`src/rtl/wasm_host_pkg.sv`:
```
// Shared definitions for the WASM host loader: FSM state encodings,
// core status constants and default parameter values.
package wasm_host_pkg;

    localparam int unsigned DEF_INSTR_W     = 64;
    localparam int unsigned DEF_ADDR_W      = 15;
    localparam int unsigned DEF_LINE_ADDR_W = 9;
    localparam int unsigned DEF_LINE_W      = 32;
    localparam int unsigned DEF_TIMEOUT     = 32'd1 << 24;

    typedef logic [2:0] state_t;

    localparam state_t ST_IDLE  = 3'd0;
    localparam state_t ST_PACK  = 3'd1;
    localparam state_t ST_WRITE = 3'd2;
    localparam state_t ST_FIN   = 3'd3;
    localparam state_t ST_WAIT  = 3'd4;
    localparam state_t ST_RADDR = 3'd5;
    localparam state_t ST_RDATA = 3'd6;
    localparam state_t ST_OUT   = 3'd7;

    localparam logic [1:0] WS_DONE = 2'b11;

endpackage

```
`src/rtl/wasm_byte_packer.sv`:
```
// Little-endian byte-to-word packer: byte k of a word lands in bits [8k+7:8k].
// The packed word is held until the downstream side takes it.
module wasm_byte_packer #(
    parameter int unsigned WORD_W = wasm_host_pkg::DEF_INSTR_W
) (
    input  logic              clk,
    input  logic              rst,
    input  logic              clr,
    input  logic              in_vld,
    output logic              in_rdy,
    input  logic [7:0]        in_data,
    output logic              in_last,
    output logic              out_vld,
    input  logic              out_rdy,
    output logic [WORD_W-1:0] out_data
);

    localparam int unsigned NB = WORD_W / 8;
    localparam int unsigned CW = $clog2(NB + 1);

    logic [CW-1:0]     cnt;
    logic              full;
    logic [WORD_W-1:0] word;

    assign in_rdy   = !full;
    assign in_last  = (cnt == CW'(NB - 1));
    assign out_vld  = full;
    assign out_data = word;

    always_ff @(posedge clk) begin
        if (rst || clr) begin
            cnt  <= '0;
            full <= 1'b0;
            word <= '0;
        end else if (in_vld && !full) begin
            // shift right so the first byte ends up in the lowest lane
            word <= (word >> 8) | (WORD_W'(in_data) << (WORD_W - 8));
            if (in_last) begin
                cnt  <= '0;
                full <= 1'b1;
            end else begin
                cnt <= cnt + CW'(1);
            end
        end else if (full && out_rdy) begin
            full <= 1'b0;
        end
    end

endmodule

```
`src/rtl/wasm_host_loader.sv`:
```
// Host-side loader: packs bytes into instruction words, writes them to the core,
// waits for completion (with timeout) and streams a line-memory range back out.
module wasm_host_loader
    import wasm_host_pkg::*;
#(
    parameter int unsigned INSTR_W     = DEF_INSTR_W,
    parameter int unsigned ADDR_W      = DEF_ADDR_W,
    parameter int unsigned LINE_ADDR_W = DEF_LINE_ADDR_W,
    parameter int unsigned LINE_W      = DEF_LINE_W,
    parameter int unsigned TIMEOUT     = DEF_TIMEOUT
) (
    input  logic                   i_clk,
    input  logic                   i_rst,
    input  logic                   i_start,
    input  logic [ADDR_W:0]        i_word_count,
    input  logic [LINE_ADDR_W-1:0] i_rb_base,
    input  logic [LINE_ADDR_W:0]   i_rb_count,
    input  logic                   i_byte_vld,
    output logic                   o_byte_rdy,
    input  logic [7:0]             i_byte_data,
    output logic                   o_instr_mem_wr_vld,
    input  logic                   i_instr_mem_wr_rdy,
    output logic [ADDR_W-1:0]      o_instr_mem_wr_addr,
    output logic [INSTR_W-1:0]     o_instr_mem_wr_data,
    output logic                   o_instr_mem_wr_finish,
    input  logic [1:0]             i_work_state,
    output logic                   o_line_mem_rd_rdy,
    output logic [LINE_ADDR_W-1:0] o_line_mem_rd_addr,
    input  logic [LINE_W-1:0]      i_line_mem_rd_data,
    output logic                   o_rb_vld,
    input  logic                   i_rb_rdy,
    output logic [LINE_W-1:0]      o_rb_data,
    output logic                   o_rb_last,
    output logic [31:0]            o_cycle_cnt,
    output logic                   o_busy,
    output logic                   o_timeout
);

    state_t                 state;
    logic [ADDR_W:0]        word_cnt;
    logic [ADDR_W:0]        idx;
    logic [ADDR_W:0]        idx_nxt;
    logic [LINE_ADDR_W:0]   rb_left;
    logic [LINE_ADDR_W-1:0] rd_addr;
    logic [LINE_W-1:0]      rb_data;
    logic [31:0]            cycle_cnt;
    logic                   finish;
    logic                   timeout;

    logic pk_clr;
    logic pk_in_vld;
    logic pk_in_rdy;
    logic pk_in_last;
    logic pk_out_vld;
    logic pk_out_rdy;
    logic byte_fire;

    assign pk_clr     = (state == ST_IDLE) && i_start;
    assign pk_in_vld  = (state == ST_PACK) && i_byte_vld;
    assign pk_out_rdy = (state == ST_WRITE) && i_instr_mem_wr_rdy;
    assign byte_fire  = pk_in_vld && pk_in_rdy;
    assign idx_nxt    = idx + (ADDR_W + 1)'(1);

    wasm_byte_packer #(
        .WORD_W(INSTR_W)
    ) u_packer (
        .clk     (i_clk),
        .rst     (i_rst),
        .clr     (pk_clr),
        .in_vld  (pk_in_vld),
        .in_rdy  (pk_in_rdy),
        .in_data (i_byte_data),
        .in_last (pk_in_last),
        .out_vld (pk_out_vld),
        .out_rdy (pk_out_rdy),
        .out_data(o_instr_mem_wr_data)
    );

    // Every output decodes state/datapath registers only; no input reaches an output.
    assign o_byte_rdy            = (state == ST_PACK) && pk_in_rdy;
    assign o_instr_mem_wr_vld    = (state == ST_WRITE) && pk_out_vld;
    assign o_instr_mem_wr_addr   = idx[ADDR_W-1:0];
    assign o_instr_mem_wr_finish = finish;
    assign o_line_mem_rd_rdy     = (state == ST_RADDR);
    assign o_line_mem_rd_addr    = rd_addr;
    assign o_rb_vld              = (state == ST_OUT);
    assign o_rb_data             = rb_data;
    assign o_rb_last             = (state == ST_OUT) && (rb_left == (LINE_ADDR_W + 1)'(1));
    assign o_cycle_cnt           = cycle_cnt;
    assign o_busy                = (state != ST_IDLE);
    assign o_timeout             = timeout;

    always_ff @(posedge i_clk) begin
        if (i_rst) begin
            state     <= ST_IDLE;
            word_cnt  <= '0;
            idx       <= '0;
            rb_left   <= '0;
            rd_addr   <= '0;
            rb_data   <= '0;
            cycle_cnt <= '0;
            finish    <= 1'b0;
            timeout   <= 1'b0;
        end else begin
            case (state)
                ST_IDLE: begin
                    if (i_start) begin
                        word_cnt  <= i_word_count;
                        rb_left   <= i_rb_count;
                        rd_addr   <= i_rb_base;
                        idx       <= '0;
                        cycle_cnt <= '0;
                        timeout   <= 1'b0;
                        if (i_word_count == '0) begin
                            finish <= 1'b1;
                            state  <= ST_FIN;
                        end else begin
                            finish <= 1'b0;
                            state  <= ST_PACK;
                        end
                    end
                end
                ST_PACK: begin
                    if (byte_fire && pk_in_last) begin
                        state <= ST_WRITE;
                    end
                end
                ST_WRITE: begin
                    if (i_instr_mem_wr_rdy) begin
                        idx <= idx_nxt;
                        if (idx_nxt == word_cnt) begin
                            finish <= 1'b1;
                            state  <= ST_FIN;
                        end else begin
                            state <= ST_PACK;
                        end
                    end
                end
                ST_FIN: begin
                    state <= ST_WAIT;
                end
                ST_WAIT: begin
                    if (cycle_cnt != '1) begin
                        cycle_cnt <= cycle_cnt + 32'd1;
                    end
                    // completion wins over a timeout landing on the same cycle
                    if (i_work_state == WS_DONE) begin
                        state <= (rb_left == '0) ? ST_IDLE : ST_RADDR;
                    end else if (cycle_cnt == 32'(TIMEOUT - 1)) begin
                        timeout <= 1'b1;
                        state   <= ST_IDLE;
                    end
                end
                ST_RADDR: begin
                    state <= ST_RDATA;
                end
                ST_RDATA: begin
                    rb_data <= i_line_mem_rd_data;
                    state   <= ST_OUT;
                end
                ST_OUT: begin
                    if (i_rb_rdy) begin
                        rd_addr <= rd_addr + LINE_ADDR_W'(1);
                        rb_left <= rb_left - (LINE_ADDR_W + 1)'(1);
                        state   <= (rb_left == (LINE_ADDR_W + 1)'(1)) ? ST_IDLE : ST_RADDR;
                    end
                end
                default: begin
                    state <= ST_IDLE;
                end
            endcase
        end
    end

endmodule

```
`config.mk`:
```
export PLATFORM = ihp-sg13g2
export DESIGN_NAME = wasm_host_loader
export DESIGN_NICKNAME = d
export VERILOG_FILES = /design/src/rtl/wasm_host_pkg.sv /design/src/rtl/wasm_byte_packer.sv /design/src/rtl/wasm_host_loader.sv
export SDC_FILE = /design/constraint.sdc
export NUM_CORES = 1
export LEC_CHECK = 0
export ABC_CLOCK_PERIOD_IN_PS = 2300
export CAP_MARGIN = 20
export CORE_MARGIN = 22
export CORE_UTILIZATION = 50
export CTS_BUF_LIST = sg13g2_buf_8 sg13g2_buf_16
export DETAILED_ROUTE_END_ITERATION = 12
export DONT_BUFFER_PORTS = 1
export PLACE_DENSITY = 0.73
export SYNTH_ARGS = -nofsm -noshare
export SYNTH_HDL_FRONTEND = slang
export SYNTH_SLANG_ARGS = --single-unit
```
`constraint.sdc`:
```
create_clock -name i_clk -period 2.3 [get_ports i_clk]
set_input_delay 0.69 -clock i_clk [delete_from_list [all_inputs] [get_ports i_clk]]
set_output_delay 0.69 -clock i_clk [all_outputs]
set_load 0.03 [all_outputs]
```
==> summary.md, run 1 <==
| Metric | Value |
|---|---|
| Number of DRC markers in iteration 0 | `580` |
| Dpl hpwl | `31.0 mm` |
| Vias per std cell | `6.06` |
| Hold_ws | `0.287 ns` |
| Routed Antenna Nets | `0` |
| First-pass GRT wire length | `59.9 mm` |
| DR pass1 iterations | `4` |
| Vias in the first global route | `8465` |
| Most frequent cells in the layout | `273 x nand2_1, 189 x dfrbpq_1, 189 x tiehi, 170 x a21oi_1, 99 x buf_1` |
| Largest stage delay, worst path | `0.36 ns` |
| Postcts setup bufs | `0` |
| Max Cap Violations | `0` |
| Sequential area share after synthesis | `0.500` |
| Starting density of the core | `0.510` |
| Share of layout cells above drive strength 1 | `0.0458` |
| Bufs and invs on worst path | `1` |
| Max-fanout violation count | `1` |
| Max Slew Vio Count | `0` |
| Initial antenna violation count | `0` |
| CTS tree | `done` |
| Wire per inst | `27.9 um` |
| Status | `finished, violations left` |
| CP Capture Type | `output port` |
| CTS Hold Bufs | `0` |
| Clock latency at the later pin of the worst-skew pair | `0.37 ns` |
| Remaining DRCs | `0` |
| Top cell family by delay on the critical path | `simple AND/OR/NAND/NOR gates` |
| Final min period | `2.08 ns` |
| TNS Setup | `0 ns` |
| Core area | `36300 um2` |
| Critical-path top delay cell | `nor2_1` |
| Nets@finish | `1500` |
| Worst rel slew slack | `0.820` |
| IO Count | `243` |
| Bufs on Longest Clock Path | `3` |
| Startpoint types | `register` |
| Main flop type after synthesis | `dfrbpq_1` |
| Setup violators final | `0` |
| Critical path class | `register to output port` |
| Post-Synthesis Cells | `1206` |
| Clk slew on worst S/H paths | `0.03 ns` |
| Yosys reg bits | `189` |
| TAP cells | `0` |
| Unique masters post-synth | `37` |
| DIE HEIGHT | `236 um` |
| Failing checks | `max-fanout violations` |
| Crit path cell chain | `buf_1 > nand3_1 > nor2_1` |
| Root Buffer | `buf_8` |
| Ys Warns | `1` |
| Std-Cell Rows | `50` |
| HP Class | `register to register` |
| GRT Total Usage | `0.0926` |
| Die Area | `55900 um2` |
| Total Power | `8.11 mW` |
| Diode count | `0` |
| Measured slew at the worst slew-check pin | `0.451 ns` |
| H-tree depth | `5` |
| Final Cycle Share | `0.902` |
| Syn_area_per_cell | `15.3 um2` |
| Req. time, crit path | `1.61 ns` |
| Overflow after GRT | `0` |
| Synth Cell Area | `18500 um2` |
| Leak | `1050 nW` |
| Via Count | `8589` |
| CTS sink cnt | `189` |
| Largest net degree at the start of global routing | `102` |
| CTS buffer count | `49` |
| Layout overhead on the synthesized area | `12.6%` |
| Unrepaired setup endpoints after global routing | `no` |
| Total wire length | `39.5 mm` |
| PostCTS Resize Cnt | `0` |
| Commonest non-fill, non-tap cell in the layout | `nand2_1` |
| Die W | `236 um` |
| WP data arrival | `1.39 ns` |
| IO buf count | `0` |
| Hold Fails Final Rpt | `0` |
| CP max FO | `8` |
| P per Cell Area | `389 nW/um2` |
| GPL Wtd Cong | `0.584` |
| Maximum clock frequency | `482 MHz` |
| Clock Skews | `0.00513 ns` |
| Worst IR Drop VDD | `0.00840 V` |
==> worst paths after layout <==
kind / startpoint / endpoint / slack, ns / cells past startpoint
setup / recovery: state[0] / o_rb_last / 0.22 / 3
hold / removal: u_packer.cnt[3] / u_packer.cnt[3] / 0.29 / 1
setup reg to reg: o_cycle_cnt[2] / o_cycle_cnt[19] / 0.38 / 8
hold reg to reg: u_packer.cnt[3] / u_packer.cnt[3] / 0.29 / 1
==> Yosys cell counts (16+ instances only) <==
| master | number | area [um2] |
|---|---|---|
| buf_8 | 19 | 448 |
| nand2b_1 | 16 | 145 |
| inv_1 | 27 | 147 |
| nand4_1 | 20 | 218 |
| nor3_1 | 20 | 181 |
| nand3_1 | 25 | 227 |
| o21ai_1 | 80 | 726 |
| a21oi_1 | 170 | 1540 |
| nor2_1 | 74 | 537 |
| buf_1 | 98 | 711 |
| and2_1 | 16 | 145 |
| a22oi_1 | 28 | 304 |
| dfrbpq_1 | 189 | 9260 |
| nand2_1 | 273 | 1980 |
| nor4_1 | 22 | 240 |
==> area by class of cell <==
type / instances / area, um2
multi-input combinational: 860 / 7800
inverter: 27 / 147
fill: 1989 / 15500
sequential: 189 / 9260
timing repair buffer: 101 / 737
clock buffer: 49 / 1500
clock inverter: 3 / 16.3
tie: 189 / 1370
==> power by group <==
group | total (mW) | internal (mW) | switching (mW)
Combinational | 0.408 | 0.124 | 0.284
Clock | 3.10 | 2.07 | 1.03
Sequential | 4.60 | 4.54 | 0.0679
Total | 8.11 | 6.73 | 1.38
==> state kept, by name, indices dropped and copies added (netlist names) <==
| register | cells |
|---|---|
| o_line_mem_rd_addr | 9 |
| u_packer.out_data | 64 |
| u_packer.cnt | 4 |
| word_cnt | 16 |
| state | 3 |
| o_timeout | 1 |
| o_rb_data | 32 |
| rb_left | 10 |
| o_instr_mem_wr_finish | 1 |
| u_packer.out_vld | 1 |
| o_cycle_cnt | 32 |
| idx | 16 |
==> routing by layer <==
metal | share of wire | global-route usage | up-vias | wire length (um)
Metal1 | - | - | 4478 | -
Metal2 | 0.53 | 0.232 | 3917 | 20800
Metal3 | 0.44 | 0.144 | 192 | 17400
Metal4 | 0.034 | 0.00429 | 2 | 1330
Metal5 | 0.00028 | 0 | - | 11
==> kinds of logic (layout without fill, tap and decap cells) <==
family | count (synthesis) | in the layout | synth area share
buffers and inverters | 156 | 180 | 0.0779
xor gates and xnor gates | 17 | 17 | 0.0133
AOI/OAI and AO/OA | 302 | 302 | 0.156
and+or+nand+nor | 533 | 533 | 0.244
other | 1 | 189 | 0.000392
DFF | 189 | 189 | 0.500
muxes | 8 | 8 | 0.00784
==> stage by stage <==
step           instances  utilization  instance area (um2)  setup WS [ns]
4_1_cts             1418        0.574                20800          0.172
3_3_place_gp        1366        0.532                19300          0.434
2_1_floorplan       1394            -                19900          0.574
3_5_place_dp        1366        0.532                19300          0.386
6_report            1418        0.574                20800          0.225
5_1_grt             1418        0.574                20800         0.0779
(Power assumes the default switching activity.)
==> run 2: changes to the inputs <==
--- a/config.mk
+++ b/config.mk
@@ -5,14 +5,14 @@
 export SDC_FILE = /design/constraint.sdc
 export NUM_CORES = 1
 export LEC_CHECK = 0
-export ABC_CLOCK_PERIOD_IN_PS = 2300
+export ABC_CLOCK_PERIOD_IN_PS = 2100
 export CAP_MARGIN = 20
 export CORE_MARGIN = 22
 export CORE_UTILIZATION = 50
-export CTS_BUF_LIST = sg13g2_buf_8 sg13g2_buf_16
 export DETAILED_ROUTE_END_ITERATION = 12
 export DONT_BUFFER_PORTS = 1
-export PLACE_DENSITY = 0.73
+export PLACE_DENSITY = 0.74
 export SYNTH_ARGS = -nofsm -noshare
 export SYNTH_HDL_FRONTEND = slang
+export SYNTH_HIERARCHICAL = 1
 export SYNTH_SLANG_ARGS = --single-unit
==> constraint.sdc (replaced) <==
create_clock -name i_clk -period 2.1 [get_ports i_clk]
set_input_delay 0.63 -clock i_clk [delete_from_list [all_inputs] [get_ports i_clk]]
set_output_delay 0.63 -clock i_clk [all_outputs]
set_load 0.03 [all_outputs]
==> run 2 against run 1 <==
Net effect:
- the flow still finishes with violations (max-fanout violations)
- hold slack gained 0.0076 ns
- clock power up 9.4%
- sequential share of layout area decreased by 0.53 points
- sequential power grew 10%
- largest cell class unchanged
- register-to-register slack worse by 0.11 ns
- combinational power is 57% higher
- die area down 0.36%
- final cell count is 2.1% higher
- synthesized cell count hardly changed
==> summary.md, run 2 <==
| Metric | Value |
|---|---|
| Status | `finished, violations left (unchanged)` |
| Failing checks | `max-fanout violations (unchanged)` |
| Ys Warns | `4 (was 1)` |
| Clk slew on worst S/H paths | `0.03 ns (about the same)` |
| WP data arrival | `1.25 ns (was 1.39 ns)` |
| Main flop type after synthesis | `dfrbpq_1 (unchanged)` |
| Vias in the first global route | `8666 (was 8465)` |
| DIE HEIGHT | `236 um (about the same)` |
| TAP cells | `0 (unchanged)` |
| Clock Skews | `0.00564 ns (was 0.00513 ns)` |
| Nets@finish | `1530 (was 1500)` |
| Largest stage delay, worst path | `0.22 ns (was 0.36 ns)` |
| PostCTS Resize Cnt | `0 (unchanged)` |
| Maximum clock frequency | `532 MHz` |
| Max reg flops | `64 (unchanged)` |
| Req. time, crit path | `1.47 ns (was 1.61 ns)` |
| Final min period | `1.88 ns` |
| WL Metal2 | `20.7 mm (was 20.8 mm)` |
| Synth cell count leaders | `262 x nand2_1, 189 x dfrbpq_1, 187 x a21oi_1, 80 x buf_1, 68 x nor2_1 (was 273 x nand2_1, 189 x dfrbpq_1, 170 x a21oi_1, 98 x buf_1, 80 x o21ai_1)` |
| CP max FO | `4 (was 8)` |
| Synth Cell Area | `18400 um2 (was 18500 um2)` |
| Share of layout cells above drive strength 1 | `0.0407 (was 0.0458)` |
| H-tree depth | `5 (unchanged)` |
| Layout overhead on the synthesized area | `14.4% (was 12.6%)` |
| Initial antenna violation count | `0 (unchanged)` |
| Vias per std cell | `6.13 (was 6.06)` |
| Top cell type's share of synthesized area | `0.502 (was 0.500)` |
| CP Capture Type | `output port (unchanged)` |
| Critical-path top delay cell | `nand4_1 (was nor2_1)` |
| Die Area | `55700 um2 (was 55900 um2)` |
| Top cell family by delay on the critical path | `simple AND/OR/NAND/NOR gates (unchanged)` |
| Setup violators final | `0 (unchanged)` |
| Unique masters post-synth | `36 (was 37)` |
| Startpoint types | `register (unchanged)` |
| Dpl hpwl | `31.6 mm (was 31.0 mm)` |
| GRT Total Usage | `0.0955 (was 0.0926)` |
| TNS Setup | `0 ns (unchanged)` |
| Worst IR Drop VDD | `0.00943 V (was 0.00840 V)` |
| Diode count | `0 (unchanged)` |
| GPL Wtd Cong | `0.610 (was 0.584)` |
| Sequential area share after synthesis | `0.502 (was 0.500)` |
| Max-fanout violation count | `1 (unchanged)` |
| Top cells by area, synth | `dfrbpq_1 50%, nand2_1 10%, a21oi_1 9.2%, buf_1 3.2%, o21ai_1 2.8% (was dfrbpq_1 50%, nand2_1 11%, a21oi_1 8.3%, o21ai_1 3.9%, buf_1 3.8%)` |
| Yosys reg bits | `189 (unchanged)` |
| Measured slew at the worst slew-check pin | `0.418 ns (was 0.451 ns)` |
| First-pass GRT wire length | `61.3 mm (was 59.9 mm)` |
| DR pass1 iterations | `5 (was 4)` |
| Metal4 wire length | `1.58 mm (was 1.33 mm)` |
| Postcts setup bufs | `0 (unchanged)` |
| Routed Metal3 length | `18.4 mm (was 17.4 mm)` |
| Total Power | `9.12 mW (was 8.11 mW)` |
| Reg-to-reg startpoint | `idx[0] (was o_cycle_cnt[2])` |
| Worst Hold End | `u_packer/cnt[3] (was u_packer.cnt[3])` |
| Bufs on Longest Clock Path | `3 (unchanged)` |
| CTS Hold Bufs | `0 (unchanged)` |
| Routed Antenna Nets | `0 (unchanged)` |
| Most frequent cells in the layout | `262 x nand2_1, 189 x dfrbpq_1, 189 x tiehi, 187 x a21oi_1, 120 x buf_1 (was 273 x nand2_1, 189 x dfrbpq_1, 189 x tiehi, 170 x a21oi_1, 99 x buf_1)` |
| Max Slew Vio Count | `0 (unchanged)` |
| Die W | `236 um (about the same)` |
| R2r setup slk | `0.27 ns (was 0.38 ns)` |
| Hold Fails Final Rpt | `0 (unchanged)` |
| Wire per inst | `28.1 um (was 27.9 um)` |
| Clock latency at the later pin of the worst-skew pair | `0.37 ns (about the same)` |
| Most common cell in the netlist | `nand2_1 (unchanged)` |
| Final Cycle Share | `0.895` |
| Via Count | `8880 (was 8589)` |
| Post-Synthesis Cells | `1205 (was 1206)` |
| Total wire length | `40.6 mm (was 39.5 mm)` |
| IO Count | `243 (unchanged)` |
| Commonest non-fill, non-tap cell in the layout | `nand2_1 (unchanged)` |
| Worst rel slew slack | `0.833 (was 0.820)` |
| CTS tree | `done (unchanged)` |
| Max Cap Violations | `0 (unchanged)` |
| IO buf count | `0 (unchanged)` |
| Hold path startpoint | `u_packer/cnt[2] (was u_packer.cnt[3])` |
| Overflow after GRT | `0 (unchanged)` |
| Fillers | `1910 (was 1989)` |
| Yosys top cell by area | `dfrbpq_1 (unchanged)` |
| CTS buffer count | `49 (unchanged)` |
| Bufs and invs on worst path | `1 (unchanged)` |
| Std-Cell Rows | `50 (unchanged)` |
| Hold path cells | `1 (unchanged)` |
| Core area | `36200 um2 (was 36300 um2)` |
| Crit path cell chain | `nor4_1 > nand4_1 > nor2_1 > buf_8 (was buf_1 > nand3_1 > nor2_1)` |
| Number of DRC markers in iteration 0 | `522 (was 580)` |
| Syn_area_per_cell | `15.3 um2 (about the same)` |
| Worst Reg-to-Reg Cells | `6 (was 8)` |
| Root Buffer | `buf_8 (unchanged)` |
| Leak | `1050 nW (about the same)` |
| Critical path class | `register to output port (unchanged)` |
| HP Class | `register to register (unchanged)` |
| Remaining DRCs | `0 (unchanged)` |
| CTS sink cnt | `189 (unchanged)` |
| Reg2reg end | `o_instr_mem_wr_finish (was o_cycle_cnt[19])` |
| Largest net degree at the start of global routing | `116 (was 102)` |
| Unrepaired setup endpoints after global routing | `no (unchanged)` |
| P per Cell Area | `432 nW/um2 (was 389 nW/um2)` |
| Starting density of the core | `0.509 (was 0.510)` |
-- run 2: power breakdown --
group          switching (mW)  internal [mW]
sequential             0.0867           5.00
clock                    1.13           2.26
combinational           0.443          0.197
total                    1.66           7.46
-- run 2: worst max-delay path by stage --
| stage | start | end | cells after the start |
|---|---|---|---|
| CTS | rb_left[6] | o_rb_last | 4 |
| global placement | i_byte_vld | u_packer/out_data[62] | 7 |
| floorplan | o_cycle_cnt[3] | state[1] | 9 |
| detailed placement | i_byte_vld | u_packer/out_data[7] | 7 |
| finish | rb_left[6] | o_rb_last | 4 |
| global route | rb_left[6] | o_rb_last | 4 |
-- run 2: final cells by class --
type	count	area [um2]	share of cell area
clock inverters	3	16.3	0.000774
clock buffers	49	1500	0.0713
multi-input cells	856	7810	0.370
inverters	39	212	0.0101
repair buffers	123	913	0.0433
flip-flops and latches	189	9260	0.439
tie cells	189	1370	0.0650
-- run 2: metal layers --
metal,global-route usage,up-vias,share of wire
Metal4,0.00135,0,0.039
Metal3,0.151,218,0.45
Metal2,0.239,4116,0.51
Metal5,0,-,0
Metal1,-,4546,-
-- run 2: cells by family after synthesis --
kind of cell	share of synthesized area
AOI/OAI and AO/OA	0.158
buffers and inverters	0.0729
xor gates and xnor gates	0.0126
muxes	0.0138
other	0.000788
DFF	0.502
and+or+nand+nor	0.239
-- run 2: per-stage QoR --
step / worst slack (ns) / instance area [um2] / cells / hold WS, ns / utilization
after floorplan: 0.471 / 19800 / 1392 / 0.259 / -
after global placement: 0.296 / 19600 / 1396 / 0.275 / 0.541
after detailed placement: 0.280 / 19600 / 1396 / 0.286 / 0.541
after CTS: 0.176 / 21100 / 1448 / 0.296 / 0.583
after global routing: 0.0908 / 21100 / 1448 / 0.310 / 0.583
final: 0.220 / 21100 / 1448 / 0.295 / 0.583
